`config.mk`:
```
export PLATFORM = ihp-sg13g2
export DESIGN_NAME = load_store_unit
export DESIGN_NICKNAME = d
export VERILOG_FILES = /design/src/rtl/load_store_unit.sv
export SDC_FILE = /design/constraint.sdc
export NUM_CORES = 1
export LEC_CHECK = 0
export ABC_AREA = 1
export BUFFER_PORTS_ARGS = -buffer_cell sg13g2_buf_2
export CORE_MARGIN = 20
export CORE_UTILIZATION = 46
export CTS_CLUSTER_DIAMETER = 120
export DETAILED_ROUTE_END_ITERATION = 8
export GPL_ROUTABILITY_DRIVEN = 0
export GPL_TIMING_DRIVEN = 0
export HOLD_SLACK_MARGIN = 0.12
export PLACE_DENSITY = 0.77
export RECOVER_POWER = 100
export SETUP_SLACK_MARGIN = 0.3
export SYNTH_ARGS = -nofsm -noshare
export SYNTH_HDL_FRONTEND = slang
export SYNTH_SLANG_ARGS = --single-unit
```
`constraint.sdc`:
```
create_clock -name clk -period 2.1 [get_ports clk]
set_clock_uncertainty 0.15 [all_clocks]
set_input_delay 0.42 -clock clk [delete_from_list [all_inputs] [get_ports clk]]
set_output_delay 0.42 -clock clk [all_outputs]
set_load 0.02 [all_outputs]
```
`src/rtl/load_store_unit.sv`:
```
// load_store_unit: initiator side of the data-memory port.
// Accepts one load/store at a time, rejects illegal accesses against the
// memory map (0..IMEM_TOP-1 read-only instruction space, MMIO from
// MMIO_BASE up to MEM_BYTES-1), drives the memory port, and returns one
// response per request over a valid/ready handshake.
module load_store_unit #(
  parameter int BUS_WIDTH = 32,
  parameter int MEM_BYTES = 256,
  parameter int IMEM_TOP  = 64,
  parameter int MMIO_BASE = 128,
  parameter int READ_LAT  = 1
) (
  input  logic                 clk,
  input  logic                 rst,
  // request channel from the execute stage
  input  logic                 req_valid,
  output logic                 req_ready,
  input  logic                 req_store,
  input  logic [BUS_WIDTH-1:0] req_addr,
  input  logic [BUS_WIDTH-1:0] req_wdata,
  input  logic [1:0]           req_size,
  input  logic                 req_unsigned,
  // response channel back to the core
  output logic                 resp_valid,
  input  logic                 resp_ready,
  output logic [BUS_WIDTH-1:0] resp_data,
  output logic                 resp_fault,
  output logic                 resp_mmio,
  // memory port
  output logic                 mem_wr_en,
  output logic [BUS_WIDTH-1:0] mem_address,
  output logic [BUS_WIDTH-1:0] mem_in_val,
  output logic [1:0]           mem_size,
  output logic                 mem_sz_ex_sel,
  input  logic [BUS_WIDTH-1:0] mem_out_val
);

  localparam logic [1:0] IDLE  = 2'd0;
  localparam logic [1:0] ISSUE = 2'd1;
  localparam logic [1:0] RESP  = 2'd2;

  localparam logic [1:0] SZ_BYTE    = 2'b00;
  localparam logic [1:0] SZ_HALF    = 2'b01;
  localparam logic [1:0] SZ_WORD    = 2'b10;
  localparam logic [1:0] SZ_ILLEGAL = 2'b11;

  // Map boundaries sized to the compare operands so no implicit widening occurs.
  localparam logic [BUS_WIDTH:0]   MEM_END = (BUS_WIDTH + 1)'(MEM_BYTES);
  localparam logic [BUS_WIDTH-1:0] IMEM_A  = BUS_WIDTH'(IMEM_TOP);
  localparam logic [BUS_WIDTH-1:0] MMIO_A  = BUS_WIDTH'(MMIO_BASE);

  localparam int               CNT_W    = (READ_LAT > 1) ? $clog2(READ_LAT) : 1;
  localparam logic [CNT_W-1:0] LAT_INIT = CNT_W'(READ_LAT - 1);

  logic [1:0]       state;
  logic [CNT_W-1:0] lat_cnt;
  logic             op_store;
  logic             req_fire;
  logic             req_fault;
  logic             misaligned;
  logic [2:0]       req_bytes;
  logic [BUS_WIDTH:0] req_end;

  assign req_ready  = (state == IDLE);
  assign resp_valid = (state == RESP);
  assign req_fire   = req_valid && req_ready;

  // Byte count of the requested access; an illegal size is rejected separately.
  always_comb begin
    // NOTE: default assigned before the case so every path drives req_bytes and no latch is inferred.
    req_bytes = 3'd1;
    case (req_size)
      SZ_HALF: req_bytes = 3'd2;
      SZ_WORD: req_bytes = 3'd4;
      default: req_bytes = 3'd1;
    endcase
  end

  // One extra bit on the end address so addresses near 2^BUS_WIDTH cannot wrap past the bound.
  assign req_end    = {1'b0, req_addr} + (BUS_WIDTH + 1)'(req_bytes);
  assign misaligned = ((req_size == SZ_HALF) && req_addr[0]) ||
                      ((req_size == SZ_WORD) && (req_addr[1:0] != 2'b00));
  assign req_fault  = (req_size == SZ_ILLEGAL) || misaligned ||
                      (req_end > MEM_END) || (req_store && (req_addr < IMEM_A));

  // Request FSM plus registered memory-port and response outputs.
  always_ff @(posedge clk) begin
    // NOTE: non-blocking assignments throughout so every register sees pre-edge values of the others.
    if (rst) begin
      state         <= IDLE;
      lat_cnt       <= '0;
      op_store      <= 1'b0;
      resp_data     <= '0;
      resp_fault    <= 1'b0;
      resp_mmio     <= 1'b0;
      mem_wr_en     <= 1'b0;
      mem_address   <= '0;
      mem_in_val    <= '0;
      mem_size      <= SZ_BYTE;
      mem_sz_ex_sel <= 1'b0;
    end else begin
      case (state)
        IDLE: begin
          if (req_fire) begin
            op_store  <= req_store;
            resp_data <= '0;
            if (req_fault) begin
              // Rejected: the memory port is left untouched.
              state      <= RESP;
              resp_fault <= 1'b1;
              resp_mmio  <= 1'b0;
            end else begin
              state         <= ISSUE;
              resp_fault    <= 1'b0;
              resp_mmio     <= (req_addr >= MMIO_A);
              mem_address   <= req_addr;
              mem_size      <= req_size;
              mem_sz_ex_sel <= req_unsigned;
              mem_wr_en     <= req_store;
              lat_cnt       <= LAT_INIT;
              if (req_store) begin
                mem_in_val <= req_wdata;
              end
            end
          end
        end
        ISSUE: begin
          if (op_store) begin
            // The write strobe was raised on entry; drop it after its single cycle.
            mem_wr_en <= 1'b0;
            state     <= RESP;
          end else if (lat_cnt == '0) begin
            resp_data <= mem_out_val;
            state     <= RESP;
          end else begin
            lat_cnt <= lat_cnt - CNT_W'(1);
          end
        end
        RESP: begin
          if (resp_ready) begin
            state <= IDLE;
          end
        end
        default: state <= IDLE;
      endcase
    end
  end

endmodule

```
==> metrics, run 1 <==
violated checks max-fanout violations; Max-Slew Margin vs Limit 0.889; synthesized flop and latch total 105; Final #Nets 999; Design Power 4.67 mW; Clk Latency, worst-skew pair 0.30 ns; Clock Path Buffers 2; Peak VDD IR 3880 uV; Residual DRC 0; YS warnings 1; Routed WL 23,300 microns; 1st-pass router iterations 4; max incr delay on CP 0.16 ns; Netlist cell types 31; worst setup path startpoint req_addr[11]; area growth from synthesis to layout 51.1%; Fmax 0.506 GHz; Final Non-Filler Cells 900; Power Density 339 nW/um^2; Die X 181 microns; Tapcells 0; GRT overflow 0; minimum clock period after layout 1.98 ns; Max Cap Violations 0; pin count of the biggest net entering global routing 17; outcome complete, but fails checks; Worst Min Path Start mem_address[27]; crit path capture type register; layout cell share with drive strength beyond 1 0.303; Final WS setup 0.123 ns; Post-Syn Instances 505; cell row count 36; vias in the first global route 4,851; number of max-fanout violations in the final report 1; crit share post-route 0.942; antenna viol nets, final 0; Crit-path slowest cell nor3_2; gr usage total 0.0938; die area 32,600 sq um; critical path peak fanout 8; syn_area_per_cell 18.0 sq um; Data required, critical path 2.12 ns; die height 181 microns; sequential element share of the synthesized area 0.565; worst path cell trace buf_8 -> nand2_2 -> nor2_2 -> nand4_1 -> nor3_2 -> buf_1 -> buf_1 -> buf_1 -> nand4_1 -> nand2_1 -> nand2_1 -> nand4_1 -> buf_4 -> nor2_2 -> inv_4 -> buf_16 -> buf_2 -> buf_4 -> and3_1; RSZ-0062 raised after global routing true; Via Count 4,659; Least-Margin Pin Slew 0.278 ns; Placed Cells 842; Initial Utilization 0.477; initial antenna violation count 0; CTS sink count 105; CTS Hold Bufs 0; global-route wire length before repair 34,400 microns; TritonCTS clock tree done; Core Util, Final 0.721; Routed WL per cell 25.8 microns; Post-Place Setup Slack -0.794 ns; H-Tree Depth 4; max-slew violation count 0; CTS buffer count 17; CP Launch Type primary input; PortBufs 206; Finish-stage setup viols 0; Worst R2R Start state[1]; Ports 208; clk slew on worst S/H paths 0.03 ns; Mapped Area 9100 sq um; Worst Hold Class reg2reg; Static Leak 427 nW; Core ar. 19,100 sq um; CTS Root Cell buf_8; dpl hpwl 18,400 microns; Via-to-Cell Ratio 5.18; WS Path Type in2reg; Starting DRT DRC Count 265; Ant. Diodes 0; count of final hold-check violations 0; Worst EP arrival 2.00 ns
-- logic make-up (layout without fill, tap and decap cells) --
family,Yosys count,after routing,synth area share
other,1,105,0.000797
AOI/OAI and AO/OA,42,42,0.0491
buffers and inverters,54,345,0.0534
DFF,105,105,0.565
and+or+nand+nor,302,302,0.330
xor gates and xnor gates,1,1,0.00159
-- Yosys cell counts --
cell type | n | area share
o21ai_1 | 2 | 0.0020
nor2_1 | 82 | 0.065
dfrbpq_1 | 105 | 0.57
buf_4 | 2 | 0.0032
buf_8 | 7 | 0.018
nor4_2 | 1 | 0.0024
xnor2_1 | 1 | 0.0016
and3_1 | 25 | 0.035
nor2b_2 | 1 | 0.0014
nand2_1 | 45 | 0.036
inv_1 | 24 | 0.014
nand4_1 | 6 | 0.0072
nor2b_1 | 4 | 0.0040
inv_4 | 2 | 0.0024
nand2b_1 | 5 | 0.0050
buf_1 | 17 | 0.014
nand3b_1 | 3 | 0.0042
a21oi_2 | 1 | 0.0016
nor4_1 | 2 | 0.0024
a21oi_1 | 6 | 0.0060
nand3_1 | 11 | 0.011
buf_2 | 1 | 0.0010
a21o_1 | 1 | 0.0014
inv_2 | 1 | 0.00080
tiehi | 1 | 0.00080
nor3_2 | 32 | 0.057
nor3_1 | 17 | 0.017
nor2_2 | 63 | 0.075
nand2b_2 | 2 | 0.0032
a22oi_1 | 32 | 0.038
nand2_2 | 3 | 0.0036
-- final timing paths --
check                                       end  slack, ns  depth (start not counted)
worst max register to register     resp_data[5]       0.54                          8
worst min register to register  mem_address[27]       0.13                          1
worst min-delay path            mem_address[27]       0.13                          1
worst max-delay path            mem_address[31]       0.12                         19
-- final cells by class --
type / instances / area [sq um]
Fill cell: 929 / 5320
Sequential cell: 105 / 5140
Multi-Input combinational cell: 345 / 3530
Timing Repair Buffer: 267 / 2820
Tie cell: 105 / 762
Clock buffer: 17 / 749
Buffer: 27 / 541
Inverter: 27 / 169
Clock inverter: 7 / 38.1
-- worst max-delay path, delay by kind of cell --
kind / cells / cell delay, ns
simple gates: 10 / 0.87
buf+inv: 9 / 0.72
-- sequential cells by signal (all words and copies together) (netlist names) --
name           count
mem_address       32
resp_fault         1
resp_mmio          1
mem_wr_en          1
mem_in_val        32
mem_size           2
mem_sz_ex_sel      1
resp_data         32
state              2
op_store           1
-- cells in the final DEF, fill, tap and decap left out, types with 6 or more instances in the layout --
master and count:
buf_16 38, buf_8 12, nand4_1 6, nor3_2 38, nor2_1 83, inv_1 30
nand2_2 10, nor3_1 11, buf_1 157, a22oi_1 32, nand3_1 11, tiehi 105
a21oi_1 6, dfrbpq_1 105, nand2_1 38, buf_2 100, nor2_2 62, and3_1 25
-- repair_timing --
item | 4_1_cts | 5_1_grt
setup buffers | 22 | 12
gates resized for setup | 73 | 41
hold endpoints to repair | 0 | 0
pin swaps | 25 | 27
setup endpoints to repair | 71 | 72
-- where the power goes --
part | total (mW) | internal [mW] | switching, mW
combinational | 0.223 | 0.0976 | 0.125
clock | 1.73 | 1.15 | 0.579
sequential | 2.71 | 2.71 | 0.00190
total | 4.67 | 3.96 | 0.706
-- routing by layer --
| metal | vias up | wire length [microns] | GRT usage |
|---|---|---|---|
| Metal1 | 2449 | - | - |
| Metal2 | 2107 | 13300 | 0.245 |
| Metal3 | 101 | 9580 | 0.142 |
| Metal4 | 2 | 352 | 0.000273 |
| Metal5 | - | 1 | 0 |
-- through the flow --
stage | setup TNS (ns) | instance area, sq um | hold WS, ns
2_1_floorplan | 0 | 9940 | 0.144
3_3_place_gp | -27.19 | 11800 | 0.123
3_5_place_dp | -43.27 | 12000 | 0.125
4_1_cts | 0 | 13700 | 0.126
5_1_grt | 0 | 13800 | 0.133
6_report | 0 | 13800 | 0.129
Power figures use the tool's default switching activity.
==> run 2, diff against run 1 <==
--- a/config.mk
+++ b/config.mk
@@ -8,13 +8,13 @@
 export ABC_AREA = 1
 export BUFFER_PORTS_ARGS = -buffer_cell sg13g2_buf_2
 export CORE_MARGIN = 20
-export CORE_UTILIZATION = 46
+export CORE_UTILIZATION = 27
 export CTS_CLUSTER_DIAMETER = 120
 export DETAILED_ROUTE_END_ITERATION = 8
 export GPL_ROUTABILITY_DRIVEN = 0
 export GPL_TIMING_DRIVEN = 0
 export HOLD_SLACK_MARGIN = 0.12
-export PLACE_DENSITY = 0.77
+export PLACE_DENSITY = 0.48
 export RECOVER_POWER = 100
 export SETUP_SLACK_MARGIN = 0.3
 export SYNTH_ARGS = -nofsm -noshare
==> run 2 against run 1 <==
Net effect: the flow still finishes with violations (max-fanout violations); critical path depth grew 1; sequential share of layout area shrank 0.79 points; power increased by 0.51%; maximum frequency rose by 0.14%; sequential power about the same; non-clock buffer count up 1; critical path type unchanged; utilization down 29 points; combinational power hardly changed; clock-buffer cell count unchanged; global-route usage down 2.8 points; final area grew 2.1%.
==> metrics, run 2 (synthesis results as in run 1) <==
Die X 224 microns (+24%); dpl hpwl 20,000 microns (+8.5%); RSZ-0062 raised after global routing true; busiest grt layer Metal2; Power Density 334 nW/um^2 (-1.6%); CTS sink count 105 (unchanged); Tapcells 0 (unchanged); Switching Fraction 0.156 (+0.00432); Seq pwr share 0.578 (-0.004); Routed WL per cell 27.0 microns (+4.7%); Clk Latency, worst-skew pair 0.30 ns (about the same); logic gate share of total power 0.047 (about the same); Finish-stage setup viols 0 (unchanged); Core ar. 32,600 sq um (+71%); crit path capture type register; Via-to-Cell Ratio 4.93 (-4.7%); placed cell areas 12,000 sq um (unchanged); critical path peak fanout 8 (unchanged); Clock Path Buffers 2 (unchanged); violated checks max-fanout violations; vias in the first global route 4,926 (+1.5%); Post-Place Setup Slack -0.913 ns (-0.120 ns); Ant. Diodes 0 (unchanged); Final #Nets 1,000 (+0.10%); initial antenna violation count 0 (unchanged); Starting DRT DRC Count 154 (-42%); TritonCTS clock tree done; Ports 208 (unchanged); DR WL Metal4 78 microns (-78%); Core Util, Final 0.431 (-0.290); Metal3 routed WL 11,200 microns (+17%); WS Path Type in2reg; die height 224 microns (+24%); Static Leak 1240 nW (+190%); antenna viol nets, final 0 (unchanged); Fmax 0.506 GHz (+0.14%); number of max-fanout violations in the final report 1 (unchanged); leading cell types in the layout, fill and taps excluded 151 x buf_1, 105 x dfrbpq_1, 105 x tiehi; cell row count 47 (+31%); Residual DRC 0 (unchanged); PortBufs 206 (unchanged); top flop regs mem_address x32, mem_in_val x32, resp_data x32; CP Launch Type primary input; count of final hold-check violations 0 (unchanged); Data required, critical path 2.12 ns (about the same); 1st-pass router iterations 4 (unchanged); CTS buffer count 17 (unchanged); Metal3 Use GR 0.109 (-0.0328); clk slew on worst S/H paths 0.03 ns (about the same); gr usage total 0.0654 (-0.0284); Peak VDD IR 4970 uV (+28%); clock share of power 0.374 (+0.003); Final Cell Area 14,100 sq um (+2.1%); global-route wire length before repair 36,700 microns (+6.6%); Worst Hold Class reg2reg; crit share post-route 0.940 (-0.00135); Metal4 Usage GRT 0.000174 (-0.0000993); GRT Metal2 Usage 0.157 (-0.0879); Psw 0.730 mW (+3.4%); Max Cap Violations 0 (unchanged); Initial Utilization 0.279 (-0.198); CTS Root Cell buf_8; P_int 3.96 mW (about the same); die area 50,000 sq um (+53%); pin count of the biggest net entering global routing 17 (unchanged); outcome complete, but fails checks; Setup TNS Final 0 ns (unchanged); Worst EP arrival 2.00 ns (about the same); Routed WL 24,400 microns (+4.8%); max-slew violation count 0 (unchanged); H-Tree Depth 4 (unchanged); Least-Margin Pin Slew 0.310 ns (+0.0315 ns); GRT overflow 0 (unchanged); Final WS setup 0.125 ns (+0.00284 ns); area growth from synthesis to layout 54.3%; fill count 2,050 (+120%); minimum clock period after layout 1.97 ns (-0.00284 ns); Via Count 4,443 (-4.6%); Max-Slew Margin vs Limit 0.876 (-0.0126); layout cell share with drive strength beyond 1 0.334 (+0.0307); commonest non-fill, non-tap cell in the layout buf_1; Design Power 4.69 mW (+0.51%); Metal2 wire length 13,100 microns (-1.7%)
## run 2: metrics by stage
stage / cells / hold slack [ns]
final: 901 / 0.127
after global routing: 901 / 0.121
after floorplan: 609 / 0.144
after detailed placement: 842 / 0.124
after global placement: 815 / 0.125
after CTS: 886 / 0.121
## run 2: power groups by stage
stage	clock (mW)	sequential [mW]	combinational, mW
after floorplan	0	2.74	0.0844
after global placement	0	2.74	0.187
after detailed placement	0	2.74	0.197
after CTS	1.81	2.71	0.208
after global routing	1.88	2.71	0.246
final	1.76	2.71	0.222
## run 2: metal layers
| metal | part of all wire | up-vias |
|---|---|---|
| Metal1 | - | 2453 |
| Metal2 | 0.54 | 1968 |
| Metal3 | 0.46 | 22 |
| Metal4 | 0.0032 | 0 |
| Metal5 | 0 | - |
## run 2: worst paths after layout
check	start	to	slack, ns	cells after the start
setup reg to reg	state[1]	resp_data[3]	0.54	8
hold reg to reg	mem_address[22]	mem_address[22]	0.13	1
hold / removal	mem_address[22]	mem_address[22]	0.13	1
setup / recovery	req_size[1]	mem_in_val[20]	0.13	20
## run 2: final cells by class
| type | instances | area, sq um | area share |
|---|---|---|---|
| multi-input cells | 345 | 3640 | 0.259 |
| flip-flops and latches | 105 | 5140 | 0.366 |
| plain buffers | 27 | 512 | 0.0364 |
| repair buffers | 268 | 3020 | 0.215 |
| tie cells | 105 | 762 | 0.0542 |
| clock inverters | 7 | 38.1 | 0.00271 |
| inverters | 27 | 183 | 0.0130 |
| clock buffers | 17 | 749 | 0.0533 |
## run 2: timing repair
item	in CTS	in global routing
setup endpoints to repair	72	72
hold buffers	0	3
pin swaps	16	28
hold endpoints to repair	0	3
setup buffers	20	12
resized for setup	72	35
gates cloned	0	0
## run 2: worst max-delay path: stages
cell	delay (ns)
buf_16	0.06
xnor2_1	0.16
nand2b_2	0.08
nand3_1	0.07
nand3_1	0.15
nor2b_2	0.08
nand3_1	0.12
buf_1	0.10
nor2_1	0.06
nor2_1	0.04
nand4_1	0.04
buf_2	0.10
buf_8	0.08
nor2_2	0.03
buf_8	0.10
inv_16	0.04
buf_16	0.07
buf_16	0.07
nor2_2	0.04
nor3_2	0.08
==> run 3, diff against run 2 <==
--- a/config.mk
+++ b/config.mk
@@ -9,6 +9,7 @@
 export BUFFER_PORTS_ARGS = -buffer_cell sg13g2_buf_2
 export CORE_MARGIN = 20
 export CORE_UTILIZATION = 27
+export CTS_BUF_LIST = sg13g2_buf_2
 export CTS_CLUSTER_DIAMETER = 120
 export DETAILED_ROUTE_END_ITERATION = 8
 export GPL_ROUTABILITY_DRIVEN = 0
==> run 3 against run 2 <==
Net effect: the run still ends with max-fanout violations unresolved; cell count up 8.0%; die area did not move; largest power group unchanged; register-to-register slack got worse by 0.02 ns; sequential cell count unchanged; critical path type unchanged; setup slack improved by 0.071 ns; clock-buffer cell count is the same; clock power fell by 65%; first-iteration DRC count is 7.1% higher; largest cell class unchanged.
==> metrics, run 3 (synthesis results as in run 1) <==
CTS buffer count 17 (unchanged); outcome complete, but fails checks; Register Area 5140 sq um (unchanged); Max Cap Violations 0 (unchanged); area of the multi-input gates 3520 sq um (-3.4%); cell row count 47 (unchanged); initial antenna violation count 0 (unchanged); antenna viol nets, final 0 (unchanged); Ports 208 (unchanged); Residual DRC 0 (unchanged); Final Cell Area 14,300 sq um (+1.6%); TritonCTS clock tree done; leading cell types in the layout, fill and taps excluded 162 x buf_1, 114 x buf_2, 105 x dfrbpq_1, 105 x tiehi; Starting DRT DRC Count 165 (+7.1%); Via-to-Cell Ratio 4.87 (-1.2%); CTS sink count 105 (unchanged); Max-Slew Margin vs Limit 0.875 (-0.00149); gr usage total 0.0680 (+0.00260); Final #Nets 1,072 (+7.2%); placed cell areas 12,000 sq um (unchanged); Data required, critical path 2.19 ns (+0.07 ns); max incr delay on CP 0.15 ns (about the same); CP Launch Type primary input; count of final hold-check violations 0 (unchanged); vias in the first global route 5,328 (+8.2%); dpl hpwl 20,000 microns (unchanged); commonest non-fill, non-tap cell in the layout buf_1; area growth from synthesis to layout 56.8%; CTS Root Cell buf_2; Core Util, Final 0.438 (+0.00685); hold_ws 0.141 ns (+0.0132 ns); RSZ-0062 raised after global routing true; Clk Latency, worst-skew pair 0.36 ns (+0.06 ns); Core ar. 32,600 sq um (unchanged); critical path peak fanout 8 (unchanged); WS Path Type in2reg; Via Count 4,739 (+6.7%); global-route wire length before repair 38,700 microns (+5.4%); PortBufs 206 (unchanged); top flop regs mem_address x32, mem_in_val x32, resp_data x32; fill count 2,059 (+0.44%); die height 224 microns (unchanged); Worst EP arrival 1.99 ns (about the same); H-Tree Depth 4 (unchanged); max-slew violation count 0 (unchanged); Finish-stage setup viols 0 (unchanged); crit path capture type register; violated checks max-fanout violations; Die X 224 microns (unchanged); GRT overflow 0 (unchanged); pin count of the biggest net entering global routing 17 (unchanged); Fmax 0.525 GHz (+3.7%); Routed WL 25,300 microns (+3.9%); Crit-path slowest cell nor3_2; Peak VDD IR 2920 uV (-41%); 1st-pass router iterations 4 (unchanged); number of max-fanout violations in the final report 1 (unchanged); crit share post-route 0.906 (-0.0338); Tapcells 0 (unchanged); Power Density 251 nW/um^2 (-25%); Routed WL per cell 26.0 microns (-3.7%); clk slew on worst S/H paths 0.09 ns (+0.06 ns); Final Non-Filler Cells 973 (+8.0%); die area 50,000 sq um (unchanged); Ant. Diodes 0 (unchanged); Placed Cells 842 (unchanged); layout cell share with drive strength beyond 1 0.274 (-0.0597); worst path cell trace buf_16 -> nand3_1 -> nor2_2 -> nand3_1 -> nor3_2 -> nand2_2 -> buf_1 -> nand2_1 -> nor2b_1 -> nor2_2 -> nand4_1 -> buf_1 -> buf_1 -> nor2_2 -> buf_8 -> inv_8 -> buf_8 -> buf_16 -> nor2_2 -> nor3_1; minimum clock period after layout 1.90 ns (-0.0710 ns); Clock Path Buffers 2 (unchanged); Design Power 3.59 mW (-23%); Static Leak 1220 nW (-1.6%); Least-Margin Pin Slew 0.314 ns (+0.00374 ns); Initial Utilization 0.279 (unchanged); Worst path most repeated cell nor2_2; Worst Hold Class reg2reg
==> run 3: cell count changes in the layout (fill, tap and decap cells not counted), sizes merged <==
cell | before | now
buf | 309 | 307
dlygate4sd3 | 3 | 77
==> run 3: critical path, delay by kind of cell <==
kind / cells / cell delay, ns
buffers and inverters: 8 / 0.62
AND/OR/NAND/NOR: 12 / 0.92
==> run 3: repair_timing <==
action,CTS,global route
gates resized for setup,74,19
setup buffers,19,11
setup endpoints to repair,71,70
endpoints found under the hold margin,76,3
pin swaps,16,12
hold buffers,75,2
==> run 3: layout make-up <==
class,instances,area share
clock inverters,7,0.00267
multi-input cells,345,0.246
inverters,27,0.0117
tie cells,105,0.0534
plain buffers,27,0.0305
repair buffers,340,0.284
flip-flops and latches,105,0.360
clock buffers,17,0.0108
==> run 3: final timing paths <==
kind	from	end	slack [ns]	cells past startpoint
setup / recovery	req_addr[3]	mem_in_val[6]	0.20	20
hold / removal	mem_address[22]	mem_address[22]	0.14	1
setup reg to reg	state[1]	resp_data[3]	0.52	8
hold reg to reg	mem_address[22]	mem_address[22]	0.14	1
==> run 3: metal layers <==
layer   vias up  wire [microns]  track usage
Metal5        -               0            0
Metal4        0             114            0
Metal3       25           11600        0.114
Metal2     2128           13600        0.164
Metal1     2586               -            -
==> run 3: through the flow <==
stage | setup slack (ns) | TNS, ns
2_1_floorplan | 0.0815 | 0
3_3_place_gp | -0.540 | -34.84
3_5_place_dp | -0.913 | -52.05
4_1_cts | 0.203 | 0
5_1_grt | 0.0573 | 0
6_report | 0.196 | 0
==> run 3: report_power, final <==
| group | switching (mW) | internal [mW] |
|---|---|---|
| Sequential | 0.00153 | 2.67 |
| Combinational | 0.136 | 0.168 |
| Clock | 0.444 | 0.169 |
| Total | 0.582 | 3.01 |
